### config.mk
export PLATFORM = ihp-sg13g2
export DESIGN_NAME = mux_rr_sel_arbiter
export DESIGN_NICKNAME = d
export VERILOG_FILES = /design/src/rtl/mux_rr_sel_arbiter.sv
export SDC_FILE = /design/constraint.sdc
export NUM_CORES = 1
export LEC_CHECK = 0
export ABC_CLOCK_PERIOD_IN_PS = 1610
export BUFFER_PORTS_ARGS = -buffer_cell sg13g2_buf_2
export CORE_AREA = 18 18 81 84
export DETAILED_ROUTE_END_ITERATION = 10
export DIE_AREA = 0 0 99 102
export PLACE_DENSITY = 0.54
export RECOVER_POWER = 50
export SYNTH_ARGS = -nofsm -noshare
export SYNTH_HDL_FRONTEND = slang
export SYNTH_SLANG_ARGS = --single-unit
### constraint.sdc
create_clock -name clk -period 1.61 [get_ports clk]
set_input_delay 0.161 -clock clk [delete_from_list [all_inputs] [get_ports clk]]
set_output_delay 0.161 -clock clk [all_outputs]
set_load 0.02 [all_outputs]
### src/rtl/mux_rr_sel_arbiter.sv
// Round-robin select generator for a 4:1 bit mux with per-grant burst limit and valid/ready handshake.
// Arbitration takes one cycle (req in N -> sel/busy in N+1); sel is frozen while a grant is active, and stalls hold the grant.
module mux_rr_sel_arbiter #(
    parameter int MAX_BURST = 4
) (
    input  logic       clk,
    input  logic       rst,
    input  logic [3:0] req,
    input  logic       out_ready,
    output logic [1:0] sel,
    output logic       out_valid,
    output logic [3:0] ack,
    output logic       busy
);

    localparam logic [7:0] BURST_LIM = 8'(MAX_BURST);

    typedef enum logic {
        IDLE,
        GRANT
    } state_t;

    state_t     state, state_nx;
    logic [1:0] sel_nx;
    logic [1:0] last_grant, last_grant_nx;
    logic [7:0] beat_cnt, beat_cnt_nx;
    logic [1:0] winner;
    logic       found;
    logic [1:0] idx;

    // Search upward from the channel after the previous winner, wrapping mod 4.
    always_comb begin
        winner = 2'd0;
        found  = 1'b0;
        idx    = 2'd0;
        for (int k = 1; k <= 4; k++) begin
            idx = last_grant + 2'(k);
            if (!found && req[idx]) begin
                winner = idx;
                found  = 1'b1;
            end
        end
    end

    always_comb begin
        state_nx      = state;
        sel_nx        = sel;
        last_grant_nx = last_grant;
        beat_cnt_nx   = beat_cnt;
        out_valid     = 1'b0;
        ack           = 4'b0000;
        busy          = 1'b0;
        case (state)
            IDLE: begin
                if (found) begin
                    sel_nx      = winner;
                    beat_cnt_nx = 8'd0;
                    state_nx    = GRANT;
                end
            end
            GRANT: begin
                busy      = 1'b1;
                out_valid = req[sel];
                if (out_valid && out_ready) begin
                    ack[sel]    = 1'b1;
                    beat_cnt_nx = beat_cnt + 8'd1;
                    if (beat_cnt + 8'd1 == BURST_LIM) begin
                        beat_cnt_nx   = 8'd0;
                        last_grant_nx = sel;
                        state_nx      = IDLE;
                    end
                end else if (!req[sel]) begin
                    // Requester withdrew (after its last beat, or before any): give up the grant.
                    beat_cnt_nx   = 8'd0;
                    last_grant_nx = sel;
                    state_nx      = IDLE;
                end
            end
            default: state_nx = IDLE;
        endcase
    end

    always_ff @(posedge clk or posedge rst) begin
        if (rst) begin
            state      <= IDLE;
            sel        <= 2'b00;
            last_grant <= 2'b11;
            beat_cnt   <= 8'd0;
        end else begin
            state      <= state_nx;
            sel        <= sel_nx;
            last_grant <= last_grant_nx;
            beat_cnt   <= beat_cnt_nx;
        end
    end

endmodule
### ihp-sg13g2_excerpts/config.mk
# Excerpt of ihp-sg13g2/config.mk
# A value set with ?= is a default, which the design's own settings replace.
export DONT_USE_CELLS += \
sg13g2_lgcp_1 \
sg13g2_sighold \
sg13g2_slgcp_1 \
sg13g2_dfrbp_2
export IO_PLACER_V ?= Metal2
export IO_PLACER_H ?= Metal3
export CORE_MARGIN ?= 17.5
export PLACE_DENSITY ?= 0.65
export MIN_ROUTING_LAYER    ?= Metal2
export MAX_ROUTING_LAYER    ?= Metal5
### ihp-sg13g2_excerpts/tech.lef
# Excerpt of ihp-sg13g2/lef/sg13g2_tech.lef
LAYER Metal2
  TYPE ROUTING ;
  DIRECTION VERTICAL ;
  PITCH 0.48 ;
  WIDTH 0.20 ;
END Metal2
LAYER Metal3
  TYPE ROUTING ;
  DIRECTION HORIZONTAL ;
  PITCH 0.42 ;
  WIDTH 0.20 ;
END Metal3
LAYER Metal4
  TYPE ROUTING ;
  DIRECTION VERTICAL ;
  PITCH 0.48 ;
  WIDTH 0.20 ;
END Metal4
LAYER Metal5
  TYPE ROUTING ;
  DIRECTION HORIZONTAL ;
  PITCH 0.42 ;
  WIDTH 0.20 ;
END Metal5
# Excerpt of ihp-sg13g2/lef/sg13g2_stdcell.lef
SITE CoreSite
  CLASS CORE ;
  SIZE 0.48 BY 3.78 ;
END CoreSite
### ihp-sg13g2_excerpts/setRC.tcl
# Excerpt of ihp-sg13g2/setRC.tcl
# kohm/um and pF/um, for estimates until the routed wires are extracted.
set_layer_rc -layer Metal2 -resistance 2.53519E-03 -capacitance 1.69121E-04
set_layer_rc -layer Metal3 -resistance 1.54329E-03 -capacitance 1.82832E-04
set_layer_rc -layer Metal4 -resistance 6.31424E-04 -capacitance 1.66454E-04
set_layer_rc -layer Metal5 -resistance 6.84051E-04 -capacitance 8.57431E-05
set_wire_rc -signal -resistance 2.07259E-03 -capacitance 1.73072E-04
set_wire_rc -clock -resistance 2.48603E-03 -capacitance 1.44812E-04
### ihp-sg13g2_excerpts/cells.lib
/* Parts of the Liberty data used for synthesis and timing (excerpt, values as in the source).
   Cells: for some kinds of gate, the type with the most instances after synthesis. Some cells of
   the worst setup path after synthesis are included. Some of that path's arcs have their delay
   table, with only the index points near the path's slews and loads. Of an arc's conditions, only
   those that set its delay on the path are kept. Other cells, attributes and tables are omitted. */
/* ihp-sg13g2/lib/sg13g2_stdcell_typ_1p20V_25C.lib */
library (sg13g2_stdcell_typ_1p20V_25C) {
  delay_model : table_lookup;
  capacitive_load_unit (1,pf);
  leakage_power_unit : "1pW";
  time_unit : "1ns";
  voltage_unit : "1V";
  nom_temperature : 25;
  nom_voltage : 1.2;
  operating_conditions (sg13g2_stdcell_typ_1p20V_25C) {
    process : 1;
    temperature : 25;
    voltage : 1.2;
  }
  lu_table_template (TIMING_DELAY_7x7ds1) {
    variable_1 : input_net_transition;
    variable_2 : total_output_net_capacitance;
  }
  cell (sg13g2_a21o_1) {
    area : 12.7008;
    pin (X) {
      direction : "output";
      function : "((A1*A2)+B1)";
      timing () {
        related_pin : "B1";
        timing_sense : positive_unate;
        timing_type : combinational;
        when : "(A1 * !A2)";
        cell_fall (TIMING_DELAY_7x7ds1) {
          index_1 ("0.0186, 0.0966, 0.174, 0.3294");
          index_2 ("0.001, 0.0234");
          values ( \
            "0.0901402, 0.154753", \
            "0.12255, 0.187535", \
            "0.146158, 0.212662", \
            "0.180788, 0.24963" \
          );
        }
      }
    }
    pin (A1) {
      direction : "input";
      capacitance : 0.00271758;
    }
    pin (A2) {
      direction : "input";
      capacitance : 0.00280734;
    }
    pin (B1) {
      direction : "input";
      capacitance : 0.00263163;
    }
  }
  cell (sg13g2_buf_4) {
    area : 14.5152;
    pin (X) {
      direction : "output";
      function : "A";
      timing () {
        related_pin : "A";
        timing_sense : positive_unate;
        timing_type : combinational;
        cell_rise (TIMING_DELAY_7x7ds1) {
          index_1 ("0.0186, 0.0966, 0.174");
          index_2 ("0.001, 0.0936");
          values ( \
            "0.0708627, 0.146472", \
            "0.112562, 0.189354", \
            "0.142069, 0.221334" \
          );
        }
      }
    }
    pin (A) {
      direction : "input";
      capacitance : 0.00370215;
    }
  }
  cell (sg13g2_dfrbpq_1) {
    area : 48.9888;
    cell_leakage_power : 510.516;
    pin (Q) {
      direction : "output";
      function : "IQ";
      timing () {
        related_pin : "CLK";
        timing_sense : non_unate;
        timing_type : rising_edge;
        cell_rise (TIMING_DELAY_7x7ds1) {
          index_1 ("0.0186, 0.0966");
          index_2 ("0.001, 0.0234, 0.039, 0.0648");
          values ( \
            "0.156312, 0.221556, 0.264872, 0.336742", \
            "0.193883, 0.259702, 0.303134, 0.374646" \
          );
        }
      }
    }
    pin (CLK) {
      direction : "input";
      capacitance : 0.00276968;
    }
    pin (D) {
      direction : "input";
      capacitance : 0.00141962;
    }
    pin (RESET_B) {
      direction : "input";
      capacitance : 0.00508666;
    }
    ff (IQ,IQN) {
      clear : "RESET_B'";
      clocked_on : "CLK";
      next_state : "D";
    }
  }
  cell (sg13g2_inv_1) {
    area : 5.4432;
    cell_leakage_power : 63.0032;
    pin (Y) {
      direction : "output";
      function : "!(A)";
    }
    pin (A) {
      direction : "input";
      capacitance : 0.00286745;
    }
  }
  cell (sg13g2_mux2_2) {
    area : 19.9584;
    pin (X) {
      direction : "output";
      function : "(!S*A0)+(S*A1)";
      timing () {
        related_pin : "S";
        timing_sense : negative_unate;
        timing_type : combinational;
        when : "(A0 * !A1)";
        cell_fall (TIMING_DELAY_7x7ds1) {
          index_1 ("0.0966, 0.174, 0.3294");
          index_2 ("0.001, 0.0468, 0.078");
          values ( \
            "0.193317, 0.272163, 0.310003", \
            "0.214624, 0.293276, 0.331283", \
            "0.245266, 0.323874, 0.36169" \
          );
        }
      }
    }
    pin (A0) {
      direction : "input";
      capacitance : 0.00277208;
    }
    pin (A1) {
      direction : "input";
      capacitance : 0.00287527;
    }
    pin (S) {
      direction : "input";
      capacitance : 0.00504218;
    }
  }
  cell (sg13g2_o21ai_1) {
    area : 9.072;
    cell_leakage_power : 126.64;
    pin (Y) {
      direction : "output";
      function : "!((A1+A2)*B1)";
      timing () {
        related_pin : "A2";
        timing_sense : negative_unate;
        timing_type : combinational;
        cell_fall (TIMING_DELAY_7x7ds1) {
          index_1 ("0.0186, 0.0966, 0.174");
          index_2 ("0.001, 0.0234");
          values ( \
            "0.0393224, 0.133673", \
            "0.0625656, 0.168741", \
            "0.0752713, 0.197652" \
          );
        }
      }
    }
    pin (A1) {
      direction : "input";
      capacitance : 0.00337155;
    }
    pin (A2) {
      direction : "input";
      capacitance : 0.0033406;
    }
    pin (B1) {
      direction : "input";
      capacitance : 0.00320963;
    }
  }
}
# Word-level counts from Yosys, hierarchy flattened
# Index checks and enable logic that the tools add are counted.
# totals
regBits	13
output_inout_bits	8
word_cells	68
# classes
n_addsub	4
order_cmp	6
n_eq_ne	5
muxes	37
n_bitwise	1
reduce_logical	11
# op_table
op	n
$mux 8	4
$mux 1	16
$pmux 8 s2	1
$lt 2x3->1 const B	5
$mux 2	7
$bmux 1 s2	5
$add 8x1->8 const B	1
$eq 8x3->1 const B	1
$mux 4	2
$logic_and 1x1->1	5
$add 2x2->2 const B	2
$ne 2x1->1 const B	2
$reduce_and 2->1	2
$logic_not 1->1	3
$ne 3x2->1 const B	1
$reduce_and 3->1	1
$add 2x1->2 const B	1
$demux 1 s2	1
$ge 2x1->1 const B	1
$ne 2x2->1 const B	1
$pmux 1 s2	1
$not 1->1	1

# Logic depth before layout (Yosys ltp)
# logic_depth
ltp_word	15
ltp_mapped	6
ltp_nobuf	5

# Worst setup path before layout
# Ideal clock, no wire load.
# synth_path
path_type	reg2reg
from	register sel[0]
to	register beat_cnt[5]
setup_ns	0.119
arrival_time_ns	1.026
setup_slack_ns	0.465
path_stages_with_launch	7
path_buffers	1
synth_period_minus_slack_ns	1.145
cell_sequence	dfrbpq_1 mux2_2 a22oi_1 buf_4 o21ai_1 a21o_1 a21o_1
# synth_between
elab_chain_cells	5
# synth_rtl
item	line	text
start, declared	10	output logic [1:0] sel,
start signal, assigned	91	sel <= sel_nx;
$bmux 1 s2 (*)	63, 72	
$mux 1 (implied by the code) (*)	63, 72	
$logic_and 1x1->1	64	if (out_valid && out_ready) begin
$mux 8 / $ne 3x2->1 (equally long branches)	--	
$pmux 8 s2 / $reduce_and 2->1 (equally long branches)	--	
end signal, assigned	93	beat_cnt <= beat_cnt_nx;
end, declared	26	logic [7:0] beat_cnt, beat_cnt_nx;
# Mark *: on every way between the ends. The rest lies on a longest branch, timed or not. The select of a mux whose other input is x is not followed.
# A chain may end at the register's enable or synchronous reset.

# Final worst setup path
# layout_path
from	register sel[0]
to	register beat_cnt[6]
# Same word-level chain as after synthesis.

# The excerpt's cells in the synthesized netlist
# synth_cell_usage
cell_type	n	total_area_um2
o21ai_1	17	154.2
dfrbpq_1	13	636.9
inv_1	12	65.3
a21o_1	6	76.2
mux2_2	1	20.0
buf_4	1	14.5
types not in the excerpt (16)	54	524.2
all cells	104	1491.3

# Worst setup path after synthesis, arc by arc
# Ideal clock, no wire load.
# synth_launch
path_type	reg2reg
launch_clk_at_ns	0.0000
# synth_path_arcs
cell_type	pins	edge_in_out	input_slew_ns	load_pF	arc_delay_ns	out_arrival_ns
dfrbpq_1	CLK to Q	rise to rise	0.0000	0.0360	0.2475	0.2475
mux2_2	S to X	rise to fall	0.1537	0.0088	0.2224	0.4699
a22oi_1	A1 to Y	fall to rise	0.0450	0.0039	0.0806	0.5505
buf_4	A to X	rise to rise	0.0767	0.0246	0.1214	0.6719
o21ai_1	A2 to Y	rise to fall	0.0436	0.0166	0.1153	0.7873
a21o_1	B1 to X	fall to fall	0.1130	0.0028	0.1327	0.9200
a21o_1	A2 to X	fall to fall	0.0284	0.0014	0.1057	1.0257
# synth_path_end
arrival_time_ns	1.0257
t_required_ns	1.4911
setup_slack_ns	0.4654

==> out/qor.csv <==
stage,metric,value,unit
run_status,outcome,completed,
global_route,busiest_layer,Metal2,
global_route,grt_max_degree,9,
logic_synthesis,synth.most_common_cell,o21ai_1,
logic_synthesis,yosysTopAreaCellShare,0.4270,
clock_tree,cts_tree,built,
worst_hold_path,worstHoldPathType,input port to register,
floorplanning,core,0.004010,mm²
global_route,grt_pass1_wl,4572,µm
run,cap_viol_max_count,0,
pwr,p_leak,149.4,nW
route,wl_per_cell,23.24,µm
route,vias,793,
worst_setup_path,critPathSlowestCell,a22oi_1,
worst_setup_path,crit_path_max_fanout,8,
layout,n_antenna_cell,0,
logic_synthesis,yosysUniqueCellTypes,22,
layout,nFillCells,272,
layout,synthToLayoutAreaGrowth,10.34,%
floorplanning,die_w,99,µm
logic_synthesis,yosysTopAreaCell,dfrbpq_1,
logic_synthesis,ys_seq_elements,13,
layout,fin_cells,123,
clock_tree,cts_buffer_depth,2,
worst_setup_path,start_kind,register,
global_route,grt.total_usage,0.04130,
worst_setup_path,reg2reg_slack,0.26,ns
timing,hold_viol,0,
pwr,peakVddDrop,4.287,mV
pwr,power_density,666.6,mW/mm²
global_route,grt_use_metal4,0,
worst_setup_path,crit_top_cell,a21o_1,
route,drtIter0Drc,41,
floorplanning,rows,17,
global_route,metal2_usage,0.09685,
floorplanning,taps,0,
global_route,antenna_found_initial,0,
logic_synthesis,synth_area,0.001491,mm²
route,drcViolationCount,0,
global_route,grt-ovfl-total,0,
clock_tree,numClockSinks,13,
floorplanning,start_util,0.3719,
logic_synthesis,ys.warnings.count,1,
clock_tree,numCtsBuffers,3,
worst_setup_path,crit_chain,mux2_1 > a22oi_1 > o21ai_1 > a21o_1 > a21o_1,
route,viasPerCell,6.447,
layout,nets,131,
clock_tree,hold_buffers,0,
floorplanning,fp.dieH,102,µm
route,routed-wl-metal4,26,µm
floorplanning,boundaryPins,15,
clock_tree,htree_levels,1,
route,dr_wl_metal3,1391,µm
timing,drv_fanout,0,
worst_setup_path,path_class,register to register,
layout,multi_input_area,774.7,µm²
timing,tns,0,ns
global_route,grt_pass1_vias,779,
route,dr.pass1.iters,4,
logic_synthesis,synth.area.top_cells,"dfrbpq_1 43%, o21ai_1 10%, a21o_1 5.1%, nand2_1 4.9%, inv_1 4.4%",
worst_setup_path,cp.required,1.68,ns
logic_synthesis,synth_seq_area_share,0.4270,
timing,worstMarginPinSlew,0.3136,ns
timing,finalSetupViolCount,0,
timing,skew,0.008229,ns
timing,fin_crit,1.355,ns
timing,slew_headroom,0.8749,
clock_tree,path_clk_slew,0.07,ns
route,antenna_left,0,
place,placed_cells,119,
clock_tree,clk_latency,0.18,ns
timing,fmax,738.2,MHz
logic_synthesis,synthCells,104,
logic_synthesis,synth_common_cells,"17 x o21ai_1, 13 x dfrbpq_1, 12 x inv_1",
route,metal2Wirelength,1440,µm
timing,hold_slack,0.2767,ns
place,dpl.hpwl,2226,µm
logic_synthesis,avgSynthCellArea,14.34,µm²
global_route,use_metal3,0.07061,
route,wl,2859,µm
timing,slew_violations,0,
clock_tree,cts_resized,0,
logic_synthesis,syn_nets,111,
worst_setup_path,critPathMaxStageDelay,0.27,ns
timing,fin_crit_sh,0.8414,
timing,rsz0062_at_grt,false,
layout,drive_above_1_share,0.1301,
clock_tree,cts-root-buf,buf_2,
place,gp_congestion,0.4459,
clock_tree,postCtsSetupRepairBufs,0,
floorplanning,dieArea,0.01010,mm²
worst_setup_path,cp-end-kind,register,
worst_setup_path,critical_path_arrival,1.42,ns
place,portBuffers,14,
layout,ff_latch_area,636.9,µm²
logic_synthesis,synth_ff_type,dfrbpq_1,
flip-flops by register name (all words and copies together), names as in the netlist:
name	cells
state	1
beat_cnt	8
last_grant	2
sel	2
kinds of logic (layout without fill, tap and decap cells):
family	after synthesis	in the layout	synth area share
muxes	4	4	0.04988
and+or+nand+nor	43	43	0.2591
buffers and inverters	13	32	0.05353
AOI/OAI and AO/OA	31	31	0.2104
DFF	13	13	0.4270
critical path, delay by kind of cell, from the launching register on:
family | cells | cell delay (ns)
DFF | 1 | 0.24
AOI/OAI and AO/OA | 4 | 0.80
muxes | 1 | 0.20
through the flow:
step | worst slack [ns] | utilization | area, µm² | total power [mW]
floorplan | 0.4654 | - | 1491 | 0.8891
global placement | 0.3269 | 0.4036 | 1618 | 1.001
detailed placement | 0.2674 | 0.4036 | 1618 | 1.008
CTS | 0.2444 | 0.4118 | 1651 | 1.113
global route | 0.1368 | 0.4104 | 1646 | 1.164
finish | 0.2553 | 0.4104 | 1646 | 1.097
cells in the final DEF, fill, tap and decap left out, drive strengths merged, types with 4 or more instances in the layout:
| master | Yosys | routed |
|---|---|---|
| buf | 1 | 19 |
| o21ai | 17 | 17 |
| inv | 12 | 13 |
| dfrbpq | 13 | 13 |
| nand2 | 10 | 10 |
| nor2 | 8 | 8 |
| nor3 | 6 | 6 |
| a21o | 6 | 6 |
| nand3 | 4 | 4 |
| a21oi | 4 | 4 |
| mux2 | 4 | 4 |
power breakdown:
group | internal [mW] | switching [mW]
registers | 0.539 | 0.0586
logic | 0.161 | 0.229
clock network | 0.0395 | 0.0698
cell type report:
| type | count | share of cell area |
|---|---|---|
| multi-input cells | 78 | 0.4708 |
| flip-flops and latches | 13 | 0.3870 |
| clock inverters | 1 | 0.003308 |
| repair buffers | 16 | 0.08269 |
| inverters | 12 | 0.03969 |
| clock buffers | 3 | 0.01654 |
per-layer routing:
| metal | share of wire | vias to the layer above |
|---|---|---|
| Metal1 | - | 413 |
| Metal2 | 0.50 | 372 |
| Metal3 | 0.49 | 8 |
| Metal4 | 0.0091 | 0 |
| Metal5 | 0 | - |
path summary, 6_finish.rpt:
check | start | endpoint | cells after the start
max in group asynchronous | rst | beat_cnt[5] | 3
max reg2reg | sel[0] | beat_cnt[6] | 5
min reg2reg | beat_cnt[7] | beat_cnt[7] | 1
min in group asynchronous | rst | state | 2
max | sel[0] | beat_cnt[6] | 5
min | req[0] | sel[1] | 4
Note: power is estimated with default switching activity, not from simulation.
